--- config.mk ---
export PLATFORM = asap7
export DESIGN_NAME = demux_1_to_8_rr_sched
export DESIGN_NICKNAME = d
export VERILOG_FILES = /design/src/rtl/demux_1_to_8_rr_sched.sv
export SDC_FILE = /design/constraint.sdc
export NUM_CORES = 1
export LEC_CHECK = 0
export BUFFER_PORTS_ARGS = -buffer_cell BUFx2_ASAP7_75t_R
export CORE_UTILIZATION = 51
export CORNER = TC
export CTS_CLUSTER_SIZE = 28
export DETAILED_ROUTE_END_ITERATION = 6
export MAX_ROUTING_LAYER = M5
export PLACE_DENSITY = 0.89
export SYNTH_ARGS = -nofsm -noshare
export SYNTH_HDL_FRONTEND = slang
export SYNTH_SLANG_ARGS = --single-unit
--- constraint.sdc ---
# times in ps, capacitances in fF
create_clock -name clk -period 450 [get_ports clk]
set_clock_uncertainty 15 [all_clocks]
set_input_delay 90 -clock clk [delete_from_list [all_inputs] [get_ports clk]]
set_output_delay 90 -clock clk [all_outputs]
set_load 1 [all_outputs]
--- src/rtl/demux_1_to_8_rr_sched.sv ---
// Round-robin scheduler for a 1:8 demux: one-entry holding register, fair rotation over enabled channels.
// Optional DEMUX_SCHED_STATS_EN adds a 16-bit output transfer counter (xfer_count).
module demux_1_to_8_rr_sched #(
    parameter int DATA_W = 8
) (
    input  logic              clk,
    input  logic              rst,
    input  logic [7:0]        en_mask,
    input  logic              in_valid,
    input  logic [DATA_W-1:0] in_data,
    output logic              in_ready,
    output logic [2:0]        sel,
    output logic [DATA_W-1:0] out_data,
    output logic [7:0]        out_valid,
    input  logic [7:0]        out_ready,
    output logic              busy
`ifdef DEMUX_SCHED_STATS_EN
    ,
    output logic [15:0]       xfer_count
`endif
);

    typedef enum logic [0:0] {
        ST_EMPTY = 1'b0,
        ST_HOLD  = 1'b1
    } state_t;

    state_t            state_r;
    state_t            state_nxt_s;
    logic [2:0]        ptr_r;
    logic [2:0]        sel_r;
    logic [2:0]        sel_nxt_s;
    logic [2:0]        base_s;
    logic [2:0]        pick_s;
    logic [DATA_W-1:0] data_r;
    logic [7:0]        out_valid_r;
    logic              busy_r;
    logic              xfer_s;
    logic              rdy_raw_s;
    logic              in_ready_s;
    logic              accept_s;

    // First enabled channel scanning upward from base, wrapping modulo 8.
    function automatic logic [2:0] rr_pick(input logic [7:0] mask, input logic [2:0] base);
        logic [2:0] idx;
        logic       found;
        rr_pick = base;
        found   = 1'b0;
        for (int i = 0; i < 8; i++) begin
            idx = base + 3'(i);
            if (!found && mask[idx]) begin
                rr_pick = idx;
                found   = 1'b1;
            end else begin
                found = found;
            end
        end
    endfunction

    // Handshake, channel pick and next-state decode.
    always_comb begin
        xfer_s      = 1'b0;
        rdy_raw_s   = 1'b0;
        base_s      = ptr_r;
        state_nxt_s = state_r;
        case (state_r)
            ST_EMPTY: begin
                rdy_raw_s = |en_mask;
                base_s    = ptr_r;
            end
            ST_HOLD: begin
                // A same-cycle accept rotates from the channel just served, not the stale ptr.
                xfer_s    = out_ready[sel_r];
                rdy_raw_s = out_ready[sel_r] & (|en_mask);
                base_s    = sel_r + 3'd1;
            end
            default: begin
                xfer_s    = 1'b0;
                rdy_raw_s = 1'b0;
                base_s    = ptr_r;
            end
        endcase
        in_ready_s = rdy_raw_s & ~rst;
        accept_s   = in_valid & in_ready_s;
        pick_s     = rr_pick(en_mask, base_s);
        if (accept_s) begin
            state_nxt_s = ST_HOLD;
        end else if (xfer_s) begin
            state_nxt_s = ST_EMPTY;
        end else begin
            state_nxt_s = state_r;
        end
        sel_nxt_s = accept_s ? pick_s : sel_r;
    end

    // State register.
    always_ff @(posedge clk) begin
        if (rst) begin
            state_r <= ST_EMPTY;
        end else begin
            state_r <= state_nxt_s;
        end
    end

    // Pointer, holding register and registered demux controls.
    always_ff @(posedge clk) begin
        if (rst) begin
            ptr_r       <= 3'd0;
            sel_r       <= 3'd0;
            data_r      <= {DATA_W{1'b0}};
            out_valid_r <= 8'h00;
            busy_r      <= 1'b0;
        end else begin
            if (xfer_s) begin
                ptr_r <= sel_r + 3'd1;
            end else begin
                ptr_r <= ptr_r;
            end
            if (accept_s) begin
                data_r <= in_data;
            end else begin
                data_r <= data_r;
            end
            sel_r       <= sel_nxt_s;
            out_valid_r <= (state_nxt_s == ST_HOLD) ? (8'h01 << sel_nxt_s) : 8'h00;
            busy_r      <= (state_nxt_s == ST_HOLD);
        end
    end

`ifdef DEMUX_SCHED_STATS_EN
    logic [15:0] xfer_count_r;

    // Free-running count of completed output transfers, wrapping at 16 bits.
    always_ff @(posedge clk) begin
        if (rst) begin
            xfer_count_r <= 16'h0000;
        end else if (xfer_s) begin
            xfer_count_r <= xfer_count_r + 16'h0001;
        end else begin
            xfer_count_r <= xfer_count_r;
        end
    end

    assign xfer_count = xfer_count_r;
`endif

    assign in_ready  = in_ready_s;
    assign sel       = sel_r;
    assign out_data  = data_r;
    assign out_valid = out_valid_r;
    assign busy      = busy_r;

endmodule

==> results of run 1 <==
## cells by family after synthesis
kind of cell    after synthesis
simple gates                 90
buf+inv                      43
flops                        23
compound gates              109
xor+xnor                      5
## repair_timing
item                                    in CTS  in global routing
setup buffers                                5                  2
cloned                                       1                  0
resized for setup                            2                  2
hold buffers                                 0                  0
endpoints found under the setup margin      12                 12
pin swaps                                   10                 15
## per-stage QoR
| stage | hold slack (ps) | cell area, sq um | utilization |
|---|---|---|---|
| global placement | 60.21 | 39.57 | 0.6731 |
| detailed placement | 60.92 | 39.57 | 0.6731 |
| finish | 32.13 | 40.91 | 0.6959 |
| floorplan | 62.56 | 31.73 | - |
| global route | 29.67 | 40.91 | 0.6959 |
| CTS | 32.03 | 40.62 | 0.6910 |
## worst max-delay path: cells and delay by family (launching register included)
family                    cells  cell delay, ps
xor gates and xnor gates      1              30
and+or+nand+nor               3             101
DFF                           1              80
AOI/OAI and AO/OA             6             206
buffers and inverters         1              24
## area by class of cell
cell class	count	area, sq um	area share
timing repair buffer	96	8.121	0.1985
inverter	29	1.268	0.03100
tap	56	1.633	0.03991
multi-input combinational	205	22.74	0.5560
sequential	23	6.721	0.1643
clock buffer	4	0.4228	0.01033
## worst paths after layout
kind / end / cells past startpoint / start
setup / recovery: out_valid[6]$_SDFF_PP0_ / 11 / sel[0]$_SDFF_PP0_
hold / removal: busy$_SDFF_PP0_ / 2 / rst
setup reg to reg: out_valid[6]$_SDFF_PP0_ / 11 / sel[0]$_SDFF_PP0_
hold reg to reg: out_data[1]$_SDFFE_PP0P_ / 2 / out_data[1]$_SDFFE_PP0P_
## state kept, by name, indices dropped and copies added, names as in the netlist
| signal | count |
|---|---|
| busy | 1 |
| out_data | 8 |
| out_valid | 8 |
| ptr_r | 3 |
| sel | 3 |
## power by group through the flow
stage	logic (W)	clock network [W]	registers (W)
2_1_floorplan	0.000116	0	0.0000724
3_3_place_gp	0.000153	0	0.0000729
3_5_place_dp	0.000155	0	0.0000729
4_1_cts	0.000161	0.0000353	0.0000702
5_1_grt	0.000171	0.0000367	0.0000704
6_report	0.000165	0.0000352	0.0000701
## routing by layer
metal	GRT usage	vias to the layer above	wire, um	part of all wire
M1	-	1170	-	-
M2	0.1996	1512	253	0.35
M3	0.1909	196	364	0.51
M4	0.01873	38	67	0.093
M5	0.02428	0	32	0.045
M6	-	0	0	0
M7	-	-	0	0
## cells in the final DEF (no fill, tap or decap), types with 2 or more instances in the layout
cell / netlist / routed
OAI21x1: 11 / 12
AO33x2: 2 / 2
NOR2x1: 3 / 2
AND3x1: 13 / 13
OA211x2: 32 / 32
BUFx6f: 2 / 7
AOI21x1: 10 / 10
INVx1: 29 / 29
XNOR2x2: 3 / 3
OR3x1: 15 / 15
OA21x2: 22 / 22
BUFx2: 10 / 50
AND2x2: 15 / 14
BUFx3: 2 / 42
NAND2x1: 20 / 19
AO221x1: 3 / 3
NOR3x1: 2 / 2
AND5x2: 1 / 2
AND4x1: 5 / 5
DFFHQNx1: 23 / 22
OR4x1: 5 / 5
AOI211x1: 4 / 4
OR2x2: 6 / 6
AO21x1: 17 / 16
AO211x2: 4 / 4
==> metrics, run 1 <==
antenna-violating nets left=0; Compound-Gate Fraction of Synth Area=0.4105; total number of vias=2916; sw frac=0.3720; IR Drop Worst-Case VDD=1.712 mV; Post-Route WL=718 um; most frequent cell after synthesis=OA211x2; row count=28; sequential cell area fraction in the yosys report=0.2134; Longest Clk Path Bufs=2; Max Transition Viols Final=0; Post-Place Worst Slack=-24.78 ps; WS Path Type=flip-flop to flip-flop; All-Layer GR Usage=0.1173; Avg Inst Size Synth=0.1164 sq um; gpl congestion=0.6123; critical path endpoint category=flip-flop; Setup TNS=-142.3 ps; total die area=97.02 sq um; pin count of the biggest net entering global routing=14; Gate power share=0.610; P&R area growth vs syn=30.15%; post-synth cell types=35; I/O pins=48; critical path data required time=474 ps; final worst path period need=468.8 ps; Pint=0.0001695 W; Initial Util=0.5347; Post-synth ARST share=0; critical-path cell list=OA21x2 -> OR3x2 -> OA211x2 -> AO211x2 -> AND4x2 -> BUFx3 -> AO33x2 -> AOI211x1 -> XNOR2x1 -> AO21x1 -> AND4x1; failing checks=setup timing; GRT overflow=0; die width=9.850 um; IO Port Bufs=47; largest family of logic cells by synthesized area=compound AO/OA/AOI/OAI gates; share of post-route cells with drive strength above 1=0.5434; maximum fanout along the worst path=7; CP max stage delay=80 ps; post-synthesis simple-gate area fraction=0.2718; sw power=0.0001004 W; min setup slack post-route=-18.76 ps; Critical Path Source Type=flip-flop; final hold viol count=0; first-pass detailed-route iteration total=4; clk root buf=BUFx2; nets=385; area of the core=58.79 sq um; drt drc=0; Clk pwr share=0.131; XOR/XNOR Fraction of Synth Area=0.02597; Tightest Pin Transition=56.23 ps; Seq pwr share=0.260; first-pass GRT wire length=1.177 mm; Vias/cell=7.061; Fmax achieved=2133 MHz; power per cell area=6597 nW/um^2; H-tree levels=1; drt initial violations=91; Clock transition at path regs=39 ps; Post-synth top flop=DFFHQNx1; post-DP HPWL=592 um; CTS Buf Count=3; adder-cell share of the synthesized area=0; Antenna diodes=0; min-delay worst type=primary input to flip-flop; run status=finished with violations; Layout Cells excl Fill=413; Yosys warnings=1; Max-cap violations=0; fillcell total=269; WL per Instance=1.738 um; synthesized area=31.43 sq um; number of instances in the placed design=401; #FFs+latches synth=23; Syn Inst Count=270; Pleak=39.09 nW; RSZ-0062 raised after global routing=true; Synth top cells by count=OA211x2, INVx1, DFFHQNx1; CTS tree=built; DIE HEIGHT=9.850 um; register-to-register setup slack=-19 ps; post-synth top area share=0.2134; critical path's slowest cell=DFFHQNx2; syn_nets=297; period utilisation layout=1.042; Yosys top cell by area=DFFHQNx1; Overall Power=0.0002699 W; vias in the first global route=2714; clk sinks=23; top cells by area, synth=DFFHQNx1, OA211x2, OA21x2; Skew-Pair Late Insertion Delay=50 ps; Arr. time, crit path=493 ps; Final setup violation count=12; relative slew slack=0.8243
No activity file was read; power rests on OpenSTA's default activity.
==> inputs of run 2 (changes only) <==
- RECOVER_POWER: not set -> 50
- SETUP_SLACK_MARGIN: not set -> 20.0
==> run 2 against run 1 <==
The run still ends with setup timing unresolved; die area stayed put; setup slack hardly changed; register-to-register slack about the same; via count is 0.10% higher; sequential share of layout area unchanged; combinational power hardly changed; critical path depth unchanged; wire length grew 0.14%; sequential cell count stayed put; highest routed layer unchanged.
==> metrics, run 2 (same netlist as run 1, synthesis figures left out) <==
critical path endpoint category=flip-flop; power per cell area=6596 nW/um^2; min setup slack post-route=-18.75 ps; fillcell total=269; Setup TNS=-140.6 ps; GRT overflow=0; run status=finished with violations; Max-cap violations=0; Initial Util=0.5347; Longest Clk Path Bufs=2; Vias/cell=7.068; total number of vias=2919; All-Layer GR Usage=0.1173; IR Drop Worst-Case VDD=1.713 mV; failing checks=setup timing; CTS Buf Count=3; area of the core=58.79 sq um; first-pass GRT wire length=1.177 mm; maximum fanout along the worst path=7; Fmax achieved=2133 MHz; final hold viol count=0; H-tree levels=1; Arr. time, crit path=493 ps; P&R area growth vs syn=30.15%; nets=385; row count=28; die width=9.850 um; first-pass detailed-route iteration total=4; sw power=0.0001004 W; DIE HEIGHT=9.850 um; pin count of the biggest net entering global routing=14; relative slew slack=0.8240; post-DP HPWL=592 um; vias in the first global route=2716; RSZ-0062 raised after global routing=true; critical path data required time=474 ps; Final setup violation count=12; CTS tree=built; WL per Instance=1.741 um; IO Port Bufs=47; min-delay worst type=primary input to flip-flop; gpl congestion=0.6123; Tightest Pin Transition=56.31 ps; most frequent cells in the layout=BUFx2, BUFx3, OA211x2; Post-Route WL=719 um; Skew-Pair Late Insertion Delay=50 ps; post-route cell area=40.91 sq um; sw frac=0.3720; clk root buf=BUFx2; Clk pwr share=0.131; Antenna diodes=0; WS Path Type=flip-flop to flip-flop; clk sinks=23; final worst path period need=468.8 ps; antenna-violating nets left=0; total die area=97.02 sq um; DP Area=39.57 sq um; I/O pins=48; period utilisation layout=1.042; drt initial violations=86; Gate power share=0.610; share of post-route cells with drive strength above 1=0.5434; drt drc=0; commonest non-fill, non-tap cell in the layout=BUFx2; Seq pwr share=0.260; Critical Path Source Type=flip-flop; Pint=0.0001694 W; Max Transition Viols Final=0; Clock transition at path regs=39 ps; Pleak=39.09 nW
[run 2: cell counts in the layout (fill, tap and decap cells not counted)]
Identical to the previous run, type by type.
[run 2: layout make-up]
class | count | area, sq um | share of cell area
sequential | 23 | 6.721 | 0.1643
timing repair buffer | 96 | 8.121 | 0.1985
multi-input combinational | 205 | 22.74 | 0.5560
clock buffer | 4 | 0.4228 | 0.01033
tap | 56 | 1.633 | 0.03991
inverter | 29 | 1.268 | 0.03100
[run 2: power groups by stage]
| stage | clock (W) | combinational [W] | sequential, W |
|---|---|---|---|
| global placement | 0 | 0.000153 | 0.0000729 |
| floorplan | 0 | 0.000116 | 0.0000724 |
| CTS | 0.0000353 | 0.000161 | 0.0000702 |
| finish | 0.0000352 | 0.000165 | 0.0000701 |
| detailed placement | 0 | 0.000155 | 0.0000729 |
| global route | 0.0000367 | 0.000171 | 0.0000704 |
[run 2: final timing paths]
| path | slack [ps] | end | depth (start not counted) | startpoint |
|---|---|---|---|---|
| worst max-delay path | -19 | out_valid[6]$_SDFF_PP0_ | 11 | sel[0]$_SDFF_PP0_ |
| worst min-delay path | 32 | busy$_SDFF_PP0_ | 2 | rst |
| worst max register to register | -19 | out_valid[6]$_SDFF_PP0_ | 11 | sel[0]$_SDFF_PP0_ |
| worst min register to register | 60 | out_data[7]$_SDFFE_PP0P_ | 2 | out_data[7]$_SDFFE_PP0P_ |
[run 2: what timing repair did]
item	CTS	global route
hold buffers	0	0
setup endpoints to repair	12	12
setup buffers	5	2
pin swaps	12	13
gates cloned	1	0
gates resized for setup	2	2
[run 2: metrics by stage]
step                hold slack, ps  setup slack [ps]  total power (W)    util  cells
floorplan                    62.56            -24.18        0.0001888       -    270
global placement             60.21            -19.74        0.0002258  0.6731    401
detailed placement           60.92            -24.78        0.0002283  0.6731    401
CTS                          32.03            -15.74        0.0002665  0.6910    411
global route                 29.67            -28.24        0.0002775  0.6959    413
finish                       32.18            -18.75        0.0002699  0.6959    413
[run 2: metal layers]
metal,GRT usage,wire (um)
M3,0.1909,366
M7,-,0
M4,0.01873,64
M5,0.02428,32
M6,-,0
M2,0.1996,255
[run 2: critical path, stage by stage (launching register included)]
cell and delay (ps):
DFFHQNx2 80, OA21x2 32, OR3x2 46, OA211x2 54, AO211x2 29, AND4x2 23
BUFx3 24, AO33x2 41, AOI211x1 20, XNOR2x1 30, AO21x1 31, AND4x1 32
==> inputs of run 3 (changes only) <==
- ABC_AREA: not set -> 1
- ABC_CLOCK_PERIOD_IN_PS: not set -> 450
- BUFFER_PORTS_ARGS: -buffer_cell BUFx2_ASAP7_75t_R -> not set
- CORE_UTILIZATION: 51 -> 58
- DONT_BUFFER_PORTS: not set -> 1
==> run 3 against run 2 <==
First-iteration DRC count decreased by 47%; the run still ends with setup timing unresolved; power grew 33%; count of clock-buffer cells in the layout did not move; die area down 3.8%; maximum frequency is 4.8% lower; utilization up 8.1 points; critical path depth rose by 5; final area grew 9.3%; via count increased by 3.4%; non-clock buffer count fell by 11; clock power is 23% lower.
==> metrics, run 3 <==
Tightest Pin Transition=80.47 ps; min-delay worst type=primary input to flip-flop; first-pass GRT wire length=1.381 mm; most frequent cell after synthesis=INVx1; share of post-route cells with drive strength above 1=0.4576; Layout Cells excl Fill=445; power per cell area=8009 nW/um^2; Yosys top cell by area=DFFHQNx1; P&R area growth vs syn=31.40%; #FFs+latches synth=23; most frequent cells in the layout=BUFx3, INVx1, NOR2x1; CTS Buf Count=3; Pleak=44.06 nW; worst hold path endpoint=sel[1]$_SDFF_PP0_; post-DP HPWL=632.1 um; Arr. time, crit path=513 ps; post-synth top area share=0.1971; maximum fanout along the worst path=7; number of instances in the placed design=423; critical-path cell list=BUFx3 -> OAI21x1 -> BUFx6f -> NOR2x2 -> OAI21x1 -> OAI21x1 -> NAND2x1 -> OAI21x1 -> NAND3x2 -> NOR2x2 -> NAND3x2 -> INVx4 -> AO21x1 -> AOI21x1 -> OAI21x1 -> NOR2x1; area of the core=57.56 sq um; GRT overflow=0; critical path data required time=470 ps; critical path's slowest cell=DFFHQNx2; vias in the first global route=2876; RSZ-0062 raised after global routing=true; CTS tree=built; critical path endpoint category=flip-flop; Setup TNS=-433.0 ps; period utilisation layout=1.094; Worst Reg-to-Reg Cells=16; hold depth=1; Avg Inst Size Synth=0.1108 sq um; fillcell total=212; Max Transition Viols Final=0; row count=28; I/O pins=48; Initial Util=0.5912; total die area=93.30 sq um; pin count of the biggest net entering global routing=13; commonest non-fill, non-tap cell in the layout=BUFx3; gpl congestion=0.5738; reg2reg start=sel[0]$_SDFF_PP0_; DIE HEIGHT=9.659 um; Worst Setup SP=sel[0]$_SDFF_PP0_; R2R Path End=out_valid[7]$_SDFF_PP0_; die width=9.659 um; Skew-Pair Late Insertion Delay=49 ps; run status=finished with violations; post-synth cell types=30; Post-synth ARST share=0; relative slew slack=0.7485; Synth top cells by count=INVx1, NOR2x1, NAND2x1; most used cell along the critical path=OAI21x1; top cells by area, synth=DFFHQNx1, NOR2x1, AOI21x1; sequential cell area fraction in the yosys report=0.1971; Critical Path Source Type=flip-flop; Clock transition at path regs=38 ps; Post-synth top flop=DFFHQNx1; M4 usage=0.03084; failing checks=setup timing; synthesized area=34.03 sq um; CP max stage delay=84 ps; final worst path period need=492.4 ps; min setup slack post-route=-42.40 ps; Fmax achieved=2031 MHz; WL per Instance=2.079 um; register-to-register setup slack=-42 ps; Longest Clk Path Bufs=2; Max-cap violations=0; Vias/cell=6.784; Post-Place Worst Slack=-40.23 ps; Yosys warnings=1; syn_nets=334; hold path start=rst; nets=417; clk root buf=BUFx2; total number of vias=3019; first-pass detailed-route iteration total=4; All-Layer GR Usage=0.1560; drt initial violations=46; M2 Use GR=0.2398; Final setup violation count=11; GR Util M3=0.2772; WS Path Type=flip-flop to flip-flop; GR peak layer=M3; Post-Route Utilization=0.7768; IR Drop Worst-Case VDD=1.735 mV; drt drc=0; Post-Route WL=925 um; Antenna diodes=0; clk sinks=23; IO Port Bufs=0; Syn Inst Count=307; final hold viol count=0; H-tree levels=1; antenna-violating nets left=0
[run 3: cell count changes in the layout (fill, tap and decap cells not counted), moves of 9 or more]
cell	delta
NOR2x2	+11
BUFx2	-46
OR3x1	-13
INVx2	+11
AOI21x1	+20
INVx1	+13
OAI21x1	+17
NAND2x2	+15
AO21x1	-9
NOR2x1	+35
BUFx3	+32
OA211x2	-32
[run 3: what timing repair did]
action	in CTS	in global routing
setup endpoints to repair	12	14
gates resized for setup	16	21
setup buffers	14	3
gates cloned	1	0
hold buffers	0	0
pin swaps	27	31
[run 3: stage by stage]
step / power, W / instance area (sq um) / hold WS [ps]
floorplan: 0.0002388 / 34.13 / 41.00
CTS: 0.0003418 / 43.52 / 13.00
global route: 0.0003676 / 44.72 / 9.803
finish: 0.0003582 / 44.72 / 12.79
global placement: 0.0002954 / 41.13 / 42.44
detailed placement: 0.0003005 / 41.13 / 43.38
[run 3: area by class of cell]
cell class / count / area, sq um / area share
Multi-Input combinational cell: 222 / 25.30 / 0.5657
Timing Repair Buffer: 85 / 8.019 / 0.1793
Sequential cell: 23 / 6.721 / 0.1503
Inverter: 55 / 2.756 / 0.06162
Tap cell: 56 / 1.633 / 0.03652
Clock buffer: 4 / 0.2916 / 0.006521
[run 3: kinds of logic after synthesis]
family | count (synthesis) | share of synthesized area
and+or+nand+nor | 124 | 0.3616
AOI/OAI and AO/OA | 87 | 0.2871
buffers and inverters | 62 | 0.1011
DFF | 23 | 0.1971
xor gates and xnor gates | 11 | 0.05313
[run 3: critical path: cells and delay by family (launching register included)]
kind            cells  cell delay [ps]
buf+inv             3               74
flops               1               84
compound gates      7              164
simple gates        6              132
[run 3: how the worst max path moves through the flow]
| stage | to | slack (ps) | cells after the start |
|---|---|---|---|
| global route | out_valid[7]$_SDFF_PP0_ | -57 | 16 |
| detailed placement | out_valid[4]$_SDFF_PP0_ | -40 | 18 |
| finish | out_valid[7]$_SDFF_PP0_ | -42 | 16 |
| floorplan | out_valid[5]$_SDFF_PP0_ | -44 | 15 |
| CTS | out_valid[7]$_SDFF_PP0_ | -31 | 14 |
| global placement | out_valid[4]$_SDFF_PP0_ | -29 | 19 |
[run 3: power breakdown]
group / total, W / switching [W] / leakage (nW) / internal (W)
registers: 0.0000707 / 0.00000366 / 5.16 / 0.0000670
clock network: 0.0000271 / 0.0000180 / 0.273 / 0.00000910
logic: 0.000260 / 0.000145 / 38.6 / 0.000115
total: 0.000358 / 0.000167 / 44.1 / 0.000191
[run 3: layer usage]
metal	vias to the layer above	routed length (um)
M1	1129	-
M2	1554	281
M4	46	112
M6	0	0
M7	-	0
M5	0	44
M3	290	487
